## src/rtl/vfu_wb_arbiter_pkg.sv

```systemverilog
// vfu_wb_arbiter_pkg: shared types for the lane writeback arbiter.
package vfu_wb_arbiter_pkg;
    localparam int unsigned NrVInsn = 8;
    localparam int unsigned ELEN = 64;
    typedef logic [ELEN-1:0] elen_t;
    typedef logic [$clog2(NrVInsn)-1:0] vid_t;
    localparam int unsigned DataWidth = $bits(elen_t);
    typedef logic [DataWidth/8-1:0] strb_t;
    typedef enum logic {WbSrcAlu, WbSrcMfpu} vfu_wb_src_e;
endpackage

```

## src/rtl/vfu_wb_arbiter_if.sv

```systemverilog
// vfu_wb_arbiter_if: FU result req/gnt ports plus the VRF valid/ready write channel.
interface vfu_wb_arbiter_if import vfu_wb_arbiter_pkg::*; #(parameter type vaddr_t = logic) ();
    logic        alu_result_req_i;
    vid_t        alu_result_id_i;
    vaddr_t      alu_result_addr_i;
    elen_t       alu_result_wdata_i;
    strb_t       alu_result_be_i;
    logic        alu_result_gnt_o;
    logic        mfpu_result_req_i;
    vid_t        mfpu_result_id_i;
    vaddr_t      mfpu_result_addr_i;
    elen_t       mfpu_result_wdata_i;
    strb_t       mfpu_result_be_i;
    logic        mfpu_result_gnt_o;
    logic        vrf_valid_o;
    logic        vrf_ready_i;
    vid_t        vrf_id_o;
    vaddr_t      vrf_addr_o;
    elen_t       vrf_wdata_o;
    strb_t       vrf_be_o;
    vfu_wb_src_e vrf_src_o;
    modport slave (
        input  alu_result_req_i, alu_result_id_i, alu_result_addr_i, alu_result_wdata_i, alu_result_be_i,
        input  mfpu_result_req_i, mfpu_result_id_i, mfpu_result_addr_i, mfpu_result_wdata_i, mfpu_result_be_i,
        input  vrf_ready_i,
        output alu_result_gnt_o, mfpu_result_gnt_o,
        output vrf_valid_o, vrf_id_o, vrf_addr_o, vrf_wdata_o, vrf_be_o, vrf_src_o
    );
    modport master (
        output alu_result_req_i, alu_result_id_i, alu_result_addr_i, alu_result_wdata_i, alu_result_be_i,
        output mfpu_result_req_i, mfpu_result_id_i, mfpu_result_addr_i, mfpu_result_wdata_i, mfpu_result_be_i,
        output vrf_ready_i,
        input  alu_result_gnt_o, mfpu_result_gnt_o,
        input  vrf_valid_o, vrf_id_o, vrf_addr_o, vrf_wdata_o, vrf_be_o, vrf_src_o
    );
endinterface

```

## src/rtl/vfu_wb_rr_pick.sv

```systemverilog
// vfu_wb_rr_pick: 2-way round-robin pick; the pointer always moves to the loser of the last grant.
module vfu_wb_rr_pick import vfu_wb_arbiter_pkg::*; (
    input  logic clk_i,
    input  logic rst_ni,
    input  logic free_i,
    input  logic req_alu_i,
    input  logic req_mfpu_i,
    output logic gnt_alu_o,
    output logic gnt_mfpu_o
);
    vfu_wb_src_e rr_q, rr_d;
    always_comb begin
        gnt_alu_o  = free_i && req_alu_i && (!req_mfpu_i || rr_q == WbSrcAlu);
        gnt_mfpu_o = free_i && req_mfpu_i && (!req_alu_i || rr_q == WbSrcMfpu);
        rr_d       = gnt_alu_o ? WbSrcMfpu : gnt_mfpu_o ? WbSrcAlu : rr_q;
    end
    always_ff @(posedge clk_i) begin
        rr_q <= !rst_ni ? WbSrcAlu : rr_d;
    end
endmodule

```

## src/rtl/vfu_wb_arbiter.sv

```systemverilog
// vfu_wb_arbiter: merges ALU/MFPU result requests onto one registered VRF write channel,
// round-robin between FUs and dropping all-zero-strobe writes.
module vfu_wb_arbiter import vfu_wb_arbiter_pkg::*; #(parameter type vaddr_t = logic) (
    input logic clk_i,
    input logic rst_ni,
    vfu_wb_arbiter_if.slave bus
);
    logic        free, gnt_alu, gnt_mfpu, load;
    logic        valid_q, valid_d;
    vid_t        id_q, id_d;
    vaddr_t      addr_q, addr_d;
    elen_t       wdata_q, wdata_d;
    strb_t       be_q, be_d;
    vfu_wb_src_e src_q, src_d;
    // Reset gates the grant so requests pending during reset are left untouched.
    assign free = rst_ni && (!valid_q || bus.vrf_ready_i);
    vfu_wb_rr_pick i_pick (
        .clk_i      (clk_i),
        .rst_ni     (rst_ni),
        .free_i     (free),
        .req_alu_i  (bus.alu_result_req_i),
        .req_mfpu_i (bus.mfpu_result_req_i),
        .gnt_alu_o  (gnt_alu),
        .gnt_mfpu_o (gnt_mfpu)
    );
    always_comb begin
        load    = (gnt_alu && |bus.alu_result_be_i) || (gnt_mfpu && |bus.mfpu_result_be_i);
        valid_d = load || (valid_q && !bus.vrf_ready_i);
        src_d   = !load ? src_q : gnt_mfpu ? WbSrcMfpu : WbSrcAlu;
        id_d    = !load ? id_q : gnt_mfpu ? bus.mfpu_result_id_i : bus.alu_result_id_i;
        addr_d  = !load ? addr_q : gnt_mfpu ? bus.mfpu_result_addr_i : bus.alu_result_addr_i;
        wdata_d = !load ? wdata_q : gnt_mfpu ? bus.mfpu_result_wdata_i : bus.alu_result_wdata_i;
        be_d    = !load ? be_q : gnt_mfpu ? bus.mfpu_result_be_i : bus.alu_result_be_i;
    end
    always_ff @(posedge clk_i) begin
        if (!rst_ni) begin
            valid_q <= 1'b0;
            src_q   <= WbSrcAlu;
            id_q    <= '0;
            addr_q  <= '0;
            wdata_q <= '0;
            be_q    <= '0;
        end else begin
            valid_q <= valid_d;
            src_q   <= src_d;
            id_q    <= id_d;
            addr_q  <= addr_d;
            wdata_q <= wdata_d;
            be_q    <= be_d;
        end
    end
    assign bus.alu_result_gnt_o  = gnt_alu;
    assign bus.mfpu_result_gnt_o = gnt_mfpu;
    assign bus.vrf_valid_o       = valid_q;
    assign bus.vrf_src_o         = src_q;
    assign bus.vrf_id_o          = id_q;
    assign bus.vrf_addr_o        = addr_q;
    assign bus.vrf_wdata_o       = wdata_q;
    assign bus.vrf_be_o          = be_q;
endmodule

```

## src/flat_wrapper.sv

```systemverilog
// flat-port wrapper written by rule: the top's interface ports become plain ports
module vfu_wb_arbiter_flat import vfu_wb_arbiter_pkg::*;
#(parameter type vaddr_t = logic)
  (clk_i, rst_ni, bus_alu_result_req_i, bus_alu_result_id_i, bus_alu_result_addr_i, bus_alu_result_wdata_i, bus_alu_result_be_i, bus_mfpu_result_req_i, bus_mfpu_result_id_i, bus_mfpu_result_addr_i, bus_mfpu_result_wdata_i, bus_mfpu_result_be_i, bus_vrf_ready_i, bus_alu_result_gnt_o, bus_mfpu_result_gnt_o, bus_vrf_valid_o, bus_vrf_id_o, bus_vrf_addr_o, bus_vrf_wdata_o, bus_vrf_be_o, bus_vrf_src_o);
  vfu_wb_arbiter_if #(.vaddr_t(vaddr_t)) bus_i ();
  input logic clk_i;
  input logic rst_ni;
  input wire logic [$bits(bus_i.alu_result_req_i)-1:0] bus_alu_result_req_i;
  input wire logic [$bits(bus_i.alu_result_id_i)-1:0] bus_alu_result_id_i;
  input wire logic [$bits(bus_i.alu_result_addr_i)-1:0] bus_alu_result_addr_i;
  input wire logic [$bits(bus_i.alu_result_wdata_i)-1:0] bus_alu_result_wdata_i;
  input wire logic [$bits(bus_i.alu_result_be_i)-1:0] bus_alu_result_be_i;
  input wire logic [$bits(bus_i.mfpu_result_req_i)-1:0] bus_mfpu_result_req_i;
  input wire logic [$bits(bus_i.mfpu_result_id_i)-1:0] bus_mfpu_result_id_i;
  input wire logic [$bits(bus_i.mfpu_result_addr_i)-1:0] bus_mfpu_result_addr_i;
  input wire logic [$bits(bus_i.mfpu_result_wdata_i)-1:0] bus_mfpu_result_wdata_i;
  input wire logic [$bits(bus_i.mfpu_result_be_i)-1:0] bus_mfpu_result_be_i;
  input wire logic [$bits(bus_i.vrf_ready_i)-1:0] bus_vrf_ready_i;
  output wire logic [$bits(bus_i.alu_result_gnt_o)-1:0] bus_alu_result_gnt_o;
  output wire logic [$bits(bus_i.mfpu_result_gnt_o)-1:0] bus_mfpu_result_gnt_o;
  output wire logic [$bits(bus_i.vrf_valid_o)-1:0] bus_vrf_valid_o;
  output wire logic [$bits(bus_i.vrf_id_o)-1:0] bus_vrf_id_o;
  output wire logic [$bits(bus_i.vrf_addr_o)-1:0] bus_vrf_addr_o;
  output wire logic [$bits(bus_i.vrf_wdata_o)-1:0] bus_vrf_wdata_o;
  output wire logic [$bits(bus_i.vrf_be_o)-1:0] bus_vrf_be_o;
  output wire logic [$bits(bus_i.vrf_src_o)-1:0] bus_vrf_src_o;
  assign bus_i.alu_result_req_i = bus_alu_result_req_i;
  assign bus_i.alu_result_id_i = bus_alu_result_id_i;
  assign bus_i.alu_result_addr_i = bus_alu_result_addr_i;
  assign bus_i.alu_result_wdata_i = bus_alu_result_wdata_i;
  assign bus_i.alu_result_be_i = bus_alu_result_be_i;
  assign bus_i.mfpu_result_req_i = bus_mfpu_result_req_i;
  assign bus_i.mfpu_result_id_i = bus_mfpu_result_id_i;
  assign bus_i.mfpu_result_addr_i = bus_mfpu_result_addr_i;
  assign bus_i.mfpu_result_wdata_i = bus_mfpu_result_wdata_i;
  assign bus_i.mfpu_result_be_i = bus_mfpu_result_be_i;
  assign bus_i.vrf_ready_i = bus_vrf_ready_i;
  assign bus_alu_result_gnt_o = bus_i.alu_result_gnt_o;
  assign bus_mfpu_result_gnt_o = bus_i.mfpu_result_gnt_o;
  assign bus_vrf_valid_o = bus_i.vrf_valid_o;
  assign bus_vrf_id_o = bus_i.vrf_id_o;
  assign bus_vrf_addr_o = bus_i.vrf_addr_o;
  assign bus_vrf_wdata_o = bus_i.vrf_wdata_o;
  assign bus_vrf_be_o = bus_i.vrf_be_o;
  assign bus_vrf_src_o = bus_i.vrf_src_o;
  vfu_wb_arbiter #(.vaddr_t(vaddr_t)) u_core (.clk_i(clk_i), .rst_ni(rst_ni), .bus(bus_i));
endmodule
```

## config.mk

```make
export PLATFORM = ihp-sg13g2
export DESIGN_NAME = vfu_wb_arbiter_flat
export DESIGN_NICKNAME = d
export VERILOG_FILES = /design/src/rtl/vfu_wb_arbiter_pkg.sv /design/src/rtl/vfu_wb_arbiter_if.sv /design/src/rtl/vfu_wb_rr_pick.sv /design/src/rtl/vfu_wb_arbiter.sv /design/src/flat_wrapper.sv
export SDC_FILE = /design/constraint.sdc
export NUM_CORES = 1
export LEC_CHECK = 0
export CORE_MARGIN = 22
export CORE_UTILIZATION = 65
export DETAILED_ROUTE_END_ITERATION = 12
export DONT_BUFFER_PORTS = 1
export MAX_ROUTING_LAYER = Metal4
export PLACE_DENSITY = 0.85
export SLEW_MARGIN = 0
export SYNTH_ARGS = -nofsm -noshare
export SYNTH_HDL_FRONTEND = slang
export SYNTH_SLANG_ARGS = --single-unit
export TNS_END_PERCENT = 10
```

## constraint.sdc

```tcl
create_clock -name clk_i -period 2.7 [get_ports clk_i]
set_input_delay 0.135 -clock clk_i [delete_from_list [all_inputs] [get_ports clk_i]]
set_output_delay 0.135 -clock clk_i [all_outputs]
set_load 0.005 [all_outputs]
```

* Word-level counts from Yosys, hierarchy flattened
Index checks and enable logic that the tools add are counted.
** Word-level totals
- Flip-flop bits (word level) :: 79
- Output and inout port bits :: 80
** Cells by class
- Multiplexer cells :: 7
- Bitwise operators :: 1
- Reduce and logical (&&, ||, !) cells :: 20
** Operators by type and width (count)
- 64-bit 2-to-1 mux :: 1
- 8-bit OR reduction :: 2
- 1-bit logical AND :: 8
- 8-bit 2-to-1 mux :: 1
- 1-bit logical OR :: 5
- 1-bit logical NOT :: 4
- 1-bit 2-to-1 mux :: 4
- 3-bit 2-to-1 mux :: 1
- 2-bit nonzero test :: 1
- 1-bit inverter :: 1

* Longest topological paths before layout
Gate-level depths: netlist of the first run.
- Word-level depth :: 8
- Depth in mapped cells :: 9
- Mapped depth without buffers :: 6

* Cells and area by module
From an unflattened synthesis of the first run, not the netlist that was laid out.
** Unflattened totals
- Cell total of the unflattened synthesis :: 461
- Area, all modules :: 8322.7 um^2
** By module, submodules not included
- vfu_wb_arbiter :: times used 1, cells each 451, area each 8193.8 um^2
- vfu_wb_rr_pick :: times used 1, cells each 10, area each 128.8 um^2

* Worst setup path after synthesis of the first run
Ideal clock, no wire load.
- Path type :: register to register
- Start point :: register u_core.i_pick.rr_q
- End point :: register u_core.src_q, in the netlist u_core.bus.vrf_src_o
- Setup time :: 138 ps
- Arrival :: 936 ps
- Slack :: 1626 ps
- Stages on the path, launching flop included :: 9
- Buffers on the path :: 4
- Period minus slack after synthesis :: 1074 ps
- Path through :: dfrbpq_1 nand2b_1 and4_1 buf_4 a22oi_1 buf_8 buf_16 buf_8 a221oi_1
** On the way
- Word-level cells in the longest chain between the ends :: 5
- Elaborated cells between the ends (all ways) :: 9
- Those cells by class :: mux: 1; bitwise: 1; reduce/logical: 7
** Ends and longest elaborated chain
- from (decl) :: line vfu_wb_rr_pick.sv:11 : vfu_wb_src_e rr_q, rr_d;
- from (signal assigned) :: line vfu_wb_rr_pick.sv:18 : rr_q <= !rst_ni ? WbSrcAlu : rr_d;
- 1-bit inverter :: line vfu_wb_rr_pick.sv:13 : gnt_alu_o = free_i && req_alu_i && (!req_mfpu_i || rr_q == WbSrcAlu);
- 1-bit logical OR :: line vfu_wb_rr_pick.sv:13
- 1-bit logical AND :: line vfu_wb_rr_pick.sv:13
- 1-bit logical AND :: line vfu_wb_arbiter.sv:27 : load = (gnt_alu && |bus.alu_result_be_i) || (gnt_mfpu && |bus.mfpu_result_be_i);
- 1-bit logical OR :: line vfu_wb_arbiter.sv:27
- to (signal assigned) :: line vfu_wb_arbiter.sv:38 : src_q <= WbSrcAlu;
- to (signal assigned) :: line vfu_wb_arbiter.sv:45 : src_q <= src_d;
- to (decl) :: line vfu_wb_arbiter.sv:14 : vfu_wb_src_e src_q, src_d;
Several ways; a longest one is shown, not always the timed one.
A chain may end at the register's enable or synchronous reset.

* Worst setup path after layout of the first run
- Start point :: input bus_vrf_ready_i
- End point :: output bus_mfpu_result_gnt_o
** On the way
- Word-level cells in the longest chain between the ends :: 4
** Ends and longest elaborated chain
- from (decl) :: line flat_wrapper.sv:18 : input wire logic [$bits(bus_i.vrf_ready_i)-1:0] bus_vrf_ready_i;
- 1-bit logical OR :: line vfu_wb_arbiter.sv:16 : assign free = rst_ni && (!valid_q || bus.vrf_ready_i);
- 1-bit logical AND :: line vfu_wb_arbiter.sv:16
- 1-bit logical AND (2 in a row) :: line vfu_wb_rr_pick.sv:14 : gnt_mfpu_o = free_i && req_mfpu_i && (!req_alu_i || rr_q == WbSrcMfpu);
- to (decl) :: line flat_wrapper.sv:20 : output wire logic [$bits(bus_i.mfpu_result_gnt_o)-1:0] bus_mfpu_result_gnt_o;
Every way passes these cells.

==> results_dict.tcl, run 1 <==
set metrics [dict create \
    dpl.hpwl_um 15300 \
    end_kind "primary output" \
    slew_headroom_pct 87.4 \
    violations "max-fanout violations" \
    route.detailed.drc 0 \
    dp.cells 530 \
    insertion_delay_ns 0.33 \
    critPathSlowestCell "dlygate4sd3_1" \
    power_leakage_nw 234 \
    grt_start_max_net_pins 17 \
    postCtsSetupRepairBufs 0 \
    yosys_warnings 1 \
    fanout_violations 1 \
    startpoint_type "input port" \
    ys.flop_type "dfrbpq_1" \
    start_util_pct 67.9 \
    cpMostUsedCell "buf_1" \
    crit_start "bus_vrf_ready_i" \
    yosysTopAreaCell "dfrbpq_1" \
    syn_area_sq_mm 0.00789 \
    drv_cap 0 \
    nets 709 \
    syn_area_per_cell_sq_um 18.1 \
    dieArea_sq_mm 0.0238 \
    p_int_mw 2.34 \
    clock-sinks 79 \
    wl_metal2_um 9730 \
    pwr-share-seq_pct 63.1 \
    die_h_um 154 \
    area_growth_pct 10.7 \
    setup_tns_ns 0 \
    cts_buffer_depth 2 \
    fmaxAchievable_ghz 0.539 \
    max_stage_delay_ns 0.36 \
    slew_violations 0 \
    drive_above_1_share_pct 3.81 \
    wl_metal3_um 7510 \
    critPathRequiredTime_ns 2.57 \
    diodes 0 \
    io-pin-count 237 \
    track_usage_pct 14.0 \
    grt_pass1_vias 3388 \
    layoutNonFillerInstCount 551 \
    period_needed_ns 1.85 \
    antenna_found_initial 0 \
    cts_tree "done" \
    synth.distinct_cells 23 \
    cts_buffers 17 \
    setup_viol 0 \
    crit_fanout 8 \
    num_vias 3217 \
    p_sw_mw 0.505 \
    route.metal4.wl_um 380 \
    synth-seq-area-share_pct 49.0 \
    clkTransAtPathRegs_ns 0.03 \
    setup_slack_ns 0.845 \
    ir_drop_mv 7.72 \
    pwr-share-comb_pct 11.1 \
    path_class "in2out" \
    synth_most_common_cell "dfrbpq_1" \
    std_cell_rows 28 \
    finalCritPeriodShare_pct 68.7 \
    status "finished with violations" \
    synth_cells 437 \
    final.setup_skew_ns 0.00537 \
    place.gp.congestion 0.812 \
    holdCritPathClass "in2reg" \
    antenna_left 0 \
    cts-root-buf "buf_4" \
    place_worst_setup_slack_ns 0.847 \
    first_pass_iters 4 \
    cp.arrival_ns 1.72 \
    grt_setup_unrepaired "no" \
    path_cells "dlygate4sd3_1 -> nand2b_2 -> and4_1 -> buf_1 -> buf_1 -> buf_1 -> buf_1" \
    io_buffers 0 \
    routed_via_density 5.84 \
    drt-initial-drc-count 238 \
    p_sw_share_pct 17.7 \
    hold_viol_final 0 \
    synth.ff_latch_count 79 \
    hold_start "bus_mfpu_result_wdata_i[12]" \
    die_w_um 154 \
    taps 0 \
    pwr-share-clk_pct 25.8 \
    wl_per_cell_um 32.0 \
    core_sq_mm 0.0116 \
    routed_wl_um 17600 \
    globalRoute.totalOverflow 0 \
    r2r_setup_slack_ns 0.85 \
    tightest_slew_ns 0.315 \
    worstReg2RegStart "u_core.bus.vrf_valid_o$_SDFF_PN0_" \
    cts_repair_resize_count 0 \
    pwr_density_cell_mw_per_mm2 325 \
    grt_pass1_wl_um 25900 \
    synth_top_area_share_pct 49.0 \
    synth_area_leaders "dfrbpq_1 49%, mux2_1 17%, nor2b_1 8.7%" \
    htree_levels 4 \
    synth_top_cells_by_count "79 x dfrbpq_1, 76 x mux2_1, 76 x nor2_1, 76 x nor2b_1, 76 x nor3_1" \
]
-- power groups by stage --
stage,combinational (mW),sequential [mW],clock [mW]
floorplan,0.296,1.78,0
CTS,0.313,1.80,0.748
detailed placement,0.307,1.82,0
finish,0.316,1.80,0.734
global placement,0.294,1.81,0
global route,0.354,1.81,0.786
-- final timing paths --
| kind | cells after the start | endpoint |
|---|---|---|
| hold / removal | 3 | u_core.bus.vrf_wdata_o[12]$_SDFFE_PN0P_ |
| setup reg to reg | 9 | u_core.bus.vrf_wdata_o[31]$_SDFFE_PN0P_ |
| setup / recovery | 7 | bus_mfpu_result_gnt_o |
| hold reg to reg | 2 | u_core.bus.vrf_wdata_o[56]$_SDFFE_PN0P_ |
-- metal layers --
metal   part of all wire [%]  track usage (%)  up-vias
Metal1                     -                -     1688
Metal2                    55             26.8     1464
Metal3                    43             14.9       65
Metal4                   2.2           0.0194        0
Metal5                     0                -        -
-- cell type report --
cell class	instances	area, sq um
repair buffers	52	408
clock inverters	1	5.44
fillers	483	2890
multi-input cells	320	3470
clock buffers	17	392
tie cells	79	573
inverters	3	18.1
flip-flops and latches	79	3870
-- per-stage QoR --
step                cell area (sq um)  hold slack (ns)  total power, mW  utilization [%]
finish                           8740           0.0264             2.85             75.1
global placement                 8300            0.259             2.11             71.3
global route                     8740          0.00723             2.95             75.1
floorplan                        8460            0.244             2.07                -
detailed placement               8300            0.262             2.12             71.3
CTS                              8740           0.0111             2.86             75.1
-- cells in the final DEF (no fill, tap or decap), drive strengths merged --
| cell type | instances |
|---|---|
| nand4 | 1 |
| inv | 4 |
| nand2 | 4 |
| nand2b | 2 |
| dlygate4sd3 | 3 |
| nor2b | 76 |
| nor3 | 76 |
| mux2 | 76 |
| a221oi | 1 |
| a21oi | 1 |
| dfrbpq | 79 |
| tiehi | 79 |
| nor4 | 4 |
| and4 | 1 |
| nor2 | 76 |
| o21ai | 1 |
| a22oi | 1 |
| buf | 66 |
-- what timing repair did --
action	4_1_cts	5_1_grt
setup endpoints to repair	0	0
endpoints found under the hold margin	4	0
hold buffers	3	0
-- flip-flops by register name, summed over array words and instances, names as in the netlist --
signal                  cells
u_core.bus.vrf_id_o         3
u_core.bus.vrf_src_o        1
u_core.bus.vrf_wdata_o     64
u_core.bus.vrf_valid_o      1
u_core.i_pick.rr_q          1
u_core.bus.vrf_addr_o       1
u_core.bus.vrf_be_o         8
-- critical path: cells and delay by family --
kind | cells | cell delay, ns
buffers and inverters | 5 | 1.24
and+or+nand+nor | 2 | 0.33
-- logic make-up (layout without fill, tap and decap cells) --
| kind of cell | Yosys count | in the layout | synth area share (%) |
|---|---|---|---|
| compound gates | 4 | 4 | 0.551 |
| other cells | 1 | 79 | 0.0919 |
| simple gates | 240 | 240 | 26.0 |
| mux | 76 | 76 | 17.5 |
| flops | 79 | 79 | 49.0 |
| buf+inv | 37 | 73 | 6.87 |
(Power assumes the default switching activity.)
==> inputs of run 2 (changes only) <==
ABC_AREA = 1   (was default)
CORE_UTILIZATION = 64   (was 65)
PLACE_DENSITY = 0.83   (was 0.85)
clock period = 1.9 ns   (was 2.7 ns; I/O delays follow)
==> run 2 against run 1 <==
  * The run still ends with max-fanout violations unresolved
  * Sequential power grew 41%
  * Largest power group unchanged
  * Critical path type is now reg2reg
  * Area after synthesis rose by 23%
  * First-iteration DRC count increased by 18%
  * Cell count rose by 74%
  * Die area is 17% higher
  * Utilization rose by 1.9 points
  * Synthesized cell count up 82%
  * Critical path depth rose by 4
  * Highest routed layer unchanged
  * Register-to-register slack worse by 0.71 ns
  * Combinational power rose by 120%
  * Sequential share of layout area down 10 points
==> results_dict.tcl, run 2 <==
set metrics [dict create \
    start_util_pct 65.3 \
    antenna_left 0 \
    nets 1117 \
    insertion_delay_ns 0.33 \
    grt_pass1_wl_um 35500 \
    layoutNonFillerInstCount 959 \
    ir_drop_mv 13.7 \
    first_pass_iters 4 \
    fill_cells 704 \
    std_cell_rows 32 \
    drv_cap 0 \
    largest_reg_flops 64 \
    antenna_found_initial 0 \
    htree_levels 4 \
    io_buffers 0 \
    drt-initial-drc-count 282 \
    routed_via_density 5.23 \
    power_leakage_nw 281 \
    cts_buffers 17 \
    route.detailed.drc 0 \
    startpoint_type "register" \
    track_usage_pct 15.7 \
    ys.flop_type "dfrbpq_1" \
    hold_viol_final 0 \
    die_h_um 167 \
    dpl.hpwl_um 18100 \
    synth_area_leaders "dfrbpq_1 40%, nor2b_1 20%, nand2_1 13%" \
    layout_common_cells "212 x nor2b_1, 168 x nand2_1, 98 x nor2_1, 97 x inv_1" \
    taps 0 \
    drive_above_1_share_pct 3.34 \
    synth-seq-area-share_pct 39.9 \
    final_util_pct 77.1 \
    crit_fanout 7 \
    whs_path_depth 4 \
    setup_viol 0 \
    core_sq_mm 0.0149 \
    syn_area_sq_mm 0.00971 \
    grt_pass1_vias 5082 \
    holdCritPathClass "in2reg" \
    synth.distinct_cells 17 \
    critPathRequiredTime_ns 2.11 \
    slew_violations 0 \
    multi_input_area_sq_mm 0.00465 \
    finalCritPeriodShare_pct 92.8 \
    dp.cells 881 \
    synth_top_cells_by_count "212 x nor2b_1, 169 x nand2_1, 99 x nor2_1, 96 x inv_1, 79 x dfrbpq_1" \
    place_worst_setup_slack_ns 0.273 \
    globalRoute.totalOverflow 0 \
    cts_buffer_depth 2 \
    yosysTopAreaCell "dfrbpq_1" \
    violations "max-fanout violations" \
    tightest_slew_ns 0.202 \
    r2r_cells 11 \
    final.setup_skew_ns 0.00327 \
    yosys_warnings 1 \
    clock-sinks 79 \
    wl_per_cell_um 24.4 \
    clkTransAtPathRegs_ns 0.04 \
    cts_tree "done" \
    cts-root-buf "buf_4" \
    setup_slack_ns 0.137 \
    slew_headroom_pct 91.9 \
    dieArea_sq_mm 0.0279 \
    place_area_sq_mm 0.0101 \
    setup_tns_ns 0 \
    die_w_um 167 \
    grt_setup_unrepaired "yes" \
    synth_top_area_share_pct 39.9 \
    synth_most_common_cell "nor2b_1" \
    diodes 0 \
    path_class "reg2reg" \
    cp.arrival_ns 1.97 \
    final_area_sq_mm 0.0115 \
    fmaxAchievable_ghz 0.567 \
    seq_area_sq_mm 0.00387 \
    place.gp.congestion 0.756 \
    area_growth_pct 18.0 \
    fanout_violations 1 \
    io-pin-count 237 \
    num_vias 5015 \
    pwr_density_cell_mw_per_mm2 377 \
    end_kind "register" \
    synth.ff_latch_count 79 \
    routed_wl_um 23400 \
    grt_start_max_net_pins 56 \
    final_common_cell "nor2b_1" \
    period_needed_ns 1.76 \
    syn_area_per_cell_sq_um 12.2 \
    synth_cells 794 \
    status "finished with violations" \
]
==> run 2: where the power goes <==
part / internal [mW] / switching, mW
Combinational: 0.381 / 0.327
Sequential: 2.45 / 0.0914
Clock: 0.635 / 0.431
Total: 3.47 / 0.850
==> run 2: worst max-delay path: stages (launching register included) <==
cell	delay [ns]
dfrbpq_1	0.20
nand2_1	0.08
nand2_2	0.08
nor2_2	0.12
nand2_2	0.15
buf_1	0.16
buf_1	0.13
buf_1	0.13
nand3_1	0.08
nand2_1	0.06
dlygate4sd3_1	0.39
nor2b_1	0.05
==> run 2: final cells by class <==
| type | count | share of cell area, % |
|---|---|---|
| Clock buffer | 17 | 3.42 |
| Clock inverter | 1 | 0.0475 |
| Sequential cell | 79 | 33.8 |
| Multi-Input combinational cell | 564 | 40.6 |
| Timing Repair Buffer | 122 | 12.5 |
| Tie cell | 79 | 5.01 |
| Inverter | 97 | 4.63 |
==> run 2: stage by stage <==
stage	power [mW]	hold slack [ns]
6_report	4.32	0.0268
5_1_grt	4.50	0.00368
4_1_cts	4.32	0.0103
3_5_place_dp	3.13	0.222
3_3_place_gp	3.10	0.224
2_1_floorplan	3.03	0.250
==> run 2: what timing repair did <==
| item | 4_1_cts | 5_1_grt |
|---|---|---|
| endpoints found under the hold margin | 79 | 0 |
| setup buffers | 0 | 0 |
| hold buffers | 57 | 0 |
| gates resized for setup | 0 | 2 |
| endpoints found under the setup margin | 0 | 44 |
==> run 2: path summary, 6_finish.rpt <==
| path | from | to | slack [ns] |
|---|---|---|---|
| setup / recovery | u_core.bus.vrf_valid_o$_SDFF_PN0_ | u_core.bus.vrf_wdata_o[29]$_SDFFE_PN0P_ | 0.14 |
| hold / removal | bus_alu_result_wdata_i[9] | u_core.bus.vrf_wdata_o[9]$_SDFFE_PN0P_ | 0.03 |
| setup reg to reg | u_core.bus.vrf_valid_o$_SDFF_PN0_ | u_core.bus.vrf_wdata_o[29]$_SDFFE_PN0P_ | 0.14 |
| hold reg to reg | u_core.bus.vrf_src_o$_SDFFE_PN0P_ | u_core.bus.vrf_src_o$_SDFFE_PN0P_ | 0.37 |
==> run 2: per-layer routing <==
metal   vias to the layer above  track usage, %  share of wire [%]  wire, um
Metal5                        -               -                  0         0
Metal4                        0           0.886                5.0      1170
Metal3                      158            16.1                 41      9690
Metal2                     2196            29.9                 54     12600
Metal1                     2661               -                  -         -
==> run 2: logic make-up after synthesis <==
family / share of synthesized area [%]
DFF: 39.9
AOI/OAI and AO/OA: 0.392
buffers and inverters: 12.2
and+or+nand+nor: 47.4
other: 0.0748
==> inputs of run 3 (changes only) <==
ABC_AREA = default   (was 1)
CORE_UTILIZATION = 63   (was 64)
PLACE_DENSITY = 0.82   (was 0.83)
==> run 3 against run 2 <==
  * The run ends with max-fanout violations, negative setup slack unresolved
  * Clock power is essentially flat
  * Combinational power shrank 3.1%
  * First-iteration DRC count grew 8.9%
  * Critical path type is now in2reg
  * Critical endpoint is now u_core.bus.vrf_wdata_o[25]$_SDFFE_PN0P_
==> results_dict.tcl, run 3 (synthesis gave the netlist of run 1 again) <==
set metrics [dict create \
    grt_pass1_vias 4134 \
    r2r_cells 9 \
    worstReg2RegStart "u_core.bus.vrf_valid_o$_SDFF_PN0_" \
    drt-initial-drc-count 307 \
    std_cell_rows 29 \
    period_needed_ns 1.97 \
    cts_tree "done" \
    io_buffers 0 \
    route.detailed.drc 0 \
    htree_levels 4 \
    end_kind "register" \
    final_area_sq_mm 0.0107 \
    place_area_sq_mm 0.00836 \
    hold_viol_final 0 \
    antenna_left 0 \
    fanout_violations 1 \
    track_usage_pct 17.7 \
    crit_fanout 8 \
    ir_drop_mv 5.72 \
    final_common_cell "dlygate4sd3_1" \
    slew_violations 0 \
    grt_start_max_net_pins 17 \
    layout_common_cells "116 x dlygate4sd3_1, 79 x dfrbpq_1, 79 x tiehi" \
    routed_wl_um 24000 \
    dieArea_sq_mm 0.0243 \
    setup_slack_ns -0.0685 \
    antenna_found_initial 0 \
    holdWs_ns 0.00411 \
    final.setup_skew_ns 0.00358 \
    violations "max-fanout violations, negative setup slack" \
    r2r_setup_slack_ns 0.08 \
    insertion_delay_ns 0.33 \
    metal2_usage_pct 35.3 \
    metal4_usage_pct 0.727 \
    first_pass_iters 4 \
    r2r-end "u_core.bus.vrf_wdata_o[33]$_SDFFE_PN0P_" \
    clkTransAtPathRegs_ns 0.03 \
    cts-root-buf "buf_4" \
    globalRoutemetal3Util_pct 17.3 \
    die_h_um 156 \
    whs_path_depth 3 \
    status "finished with violations" \
    power_mw 4.31 \
    dp.cells 538 \
    seq_area_sq_mm 0.00387 \
    power_leakage_nw 206 \
    slew_headroom_pct 92.5 \
    area_growth_pct 35.7 \
    start_util_pct 64.4 \
    setup_tns_ns -0.866 \
    drv_cap 0 \
    layoutNonFillerInstCount 676 \
    startpoint_type "input port" \
    top_usage_layer "Metal2" \
    place.gp.congestion 0.784 \
    nets 834 \
    critPathRequiredTime_ns 2.07 \
    taps 0 \
    finalCritPeriodShare_pct 104 \
    tightest_slew_ns 0.188 \
    holdCritPathClass "in2reg" \
    clock-sinks 79 \
    routed_via_density 6.22 \
    globalRoute.totalOverflow 0 \
    dpl.hpwl_um 15300 \
    wl_per_cell_um 35.4 \
    cts_buffers 17 \
    num_vias 4202 \
    core_sq_mm 0.0123 \
    diodes 0 \
    final_util_pct 87.4 \
    place_worst_setup_slack_ns 0.382 \
    path_class "in2reg" \
    crit_end "u_core.bus.vrf_wdata_o[25]$_SDFFE_PN0P_" \
    fmaxAchievable_ghz 0.508 \
    cp.arrival_ns 2.14 \
    die_w_um 156 \
    grt_pass1_wl_um 33700 \
    setup_viol 31 \
    largest_reg_flops 64 \
    multi_input_area_sq_mm 0.00349 \
    drive_above_1_share_pct 5.77 \
    fill_cells 334 \
    io-pin-count 237 \
    cts_buffer_depth 2 \
    crit_start "bus_alu_result_be_i[7]" \
    pwr_density_cell_mw_per_mm2 402 \
]
run 3: repair_timing:
action	4_1_cts	5_1_grt
hold buffers	112	4
gates resized for setup	0	15
hold endpoints to repair	63	2
setup buffers	0	4
setup endpoints to repair	0	63
run 3: layer usage:
metal   share of wire (%)  wire, um
Metal4                6.0      1450
Metal5                  0         0
Metal3                 38      9180
Metal2                 56     13300
run 3: where the power goes:
group / internal, mW / total [mW] / switching [mW]
Combinational: 0.403 / 0.686 / 0.283
Sequential: 2.46 / 2.56 / 0.102
Clock: 0.635 / 1.06 / 0.427
Total: 3.49 / 4.31 / 0.812
run 3: how the worst min path moves through the flow:
stage | end | slack [ns] | startpoint
6_report | u_core.bus.vrf_wdata_o[51]$_SDFFE_PN0P_ | 0.004 | bus_mfpu_result_wdata_i[51]
5_1_grt | u_core.bus.vrf_wdata_o[5]$_SDFFE_PN0P_ | -0.002 | bus_mfpu_result_wdata_i[5]
4_1_cts | u_core.bus.vrf_wdata_o[25]$_SDFFE_PN0P_ | -0.007 | bus_mfpu_result_wdata_i[25]
3_5_place_dp | u_core.i_pick.rr_q$_SDFFE_PN0P_ | 0.22 | rst_ni
3_3_place_gp | u_core.i_pick.rr_q$_SDFFE_PN0P_ | 0.22 | rst_ni
2_1_floorplan | u_core.i_pick.rr_q$_SDFFE_PN0P_ | 0.20 | rst_ni
run 3: area by class of cell:
cell class,count,area share [%]
flip-flops and latches,79,36.1
multi-input cells,320,32.5
repair buffers,177,22.1
tie cells,79,5.35
clock buffers,17,3.66
inverters,3,0.169
clock inverters,1,0.0508
run 3: worst max-delay path, cell delays in order:
cell           delay [ns]
dlygate4sd3_1        0.38
nor4_2               0.14
dlygate4sd3_1        0.44
nand2_1              0.13
a22oi_1              0.20
buf_1                0.13
buf_2                0.12
buf_2                0.14
buf_1                0.15
nor2_1               0.07
nor3_1               0.14
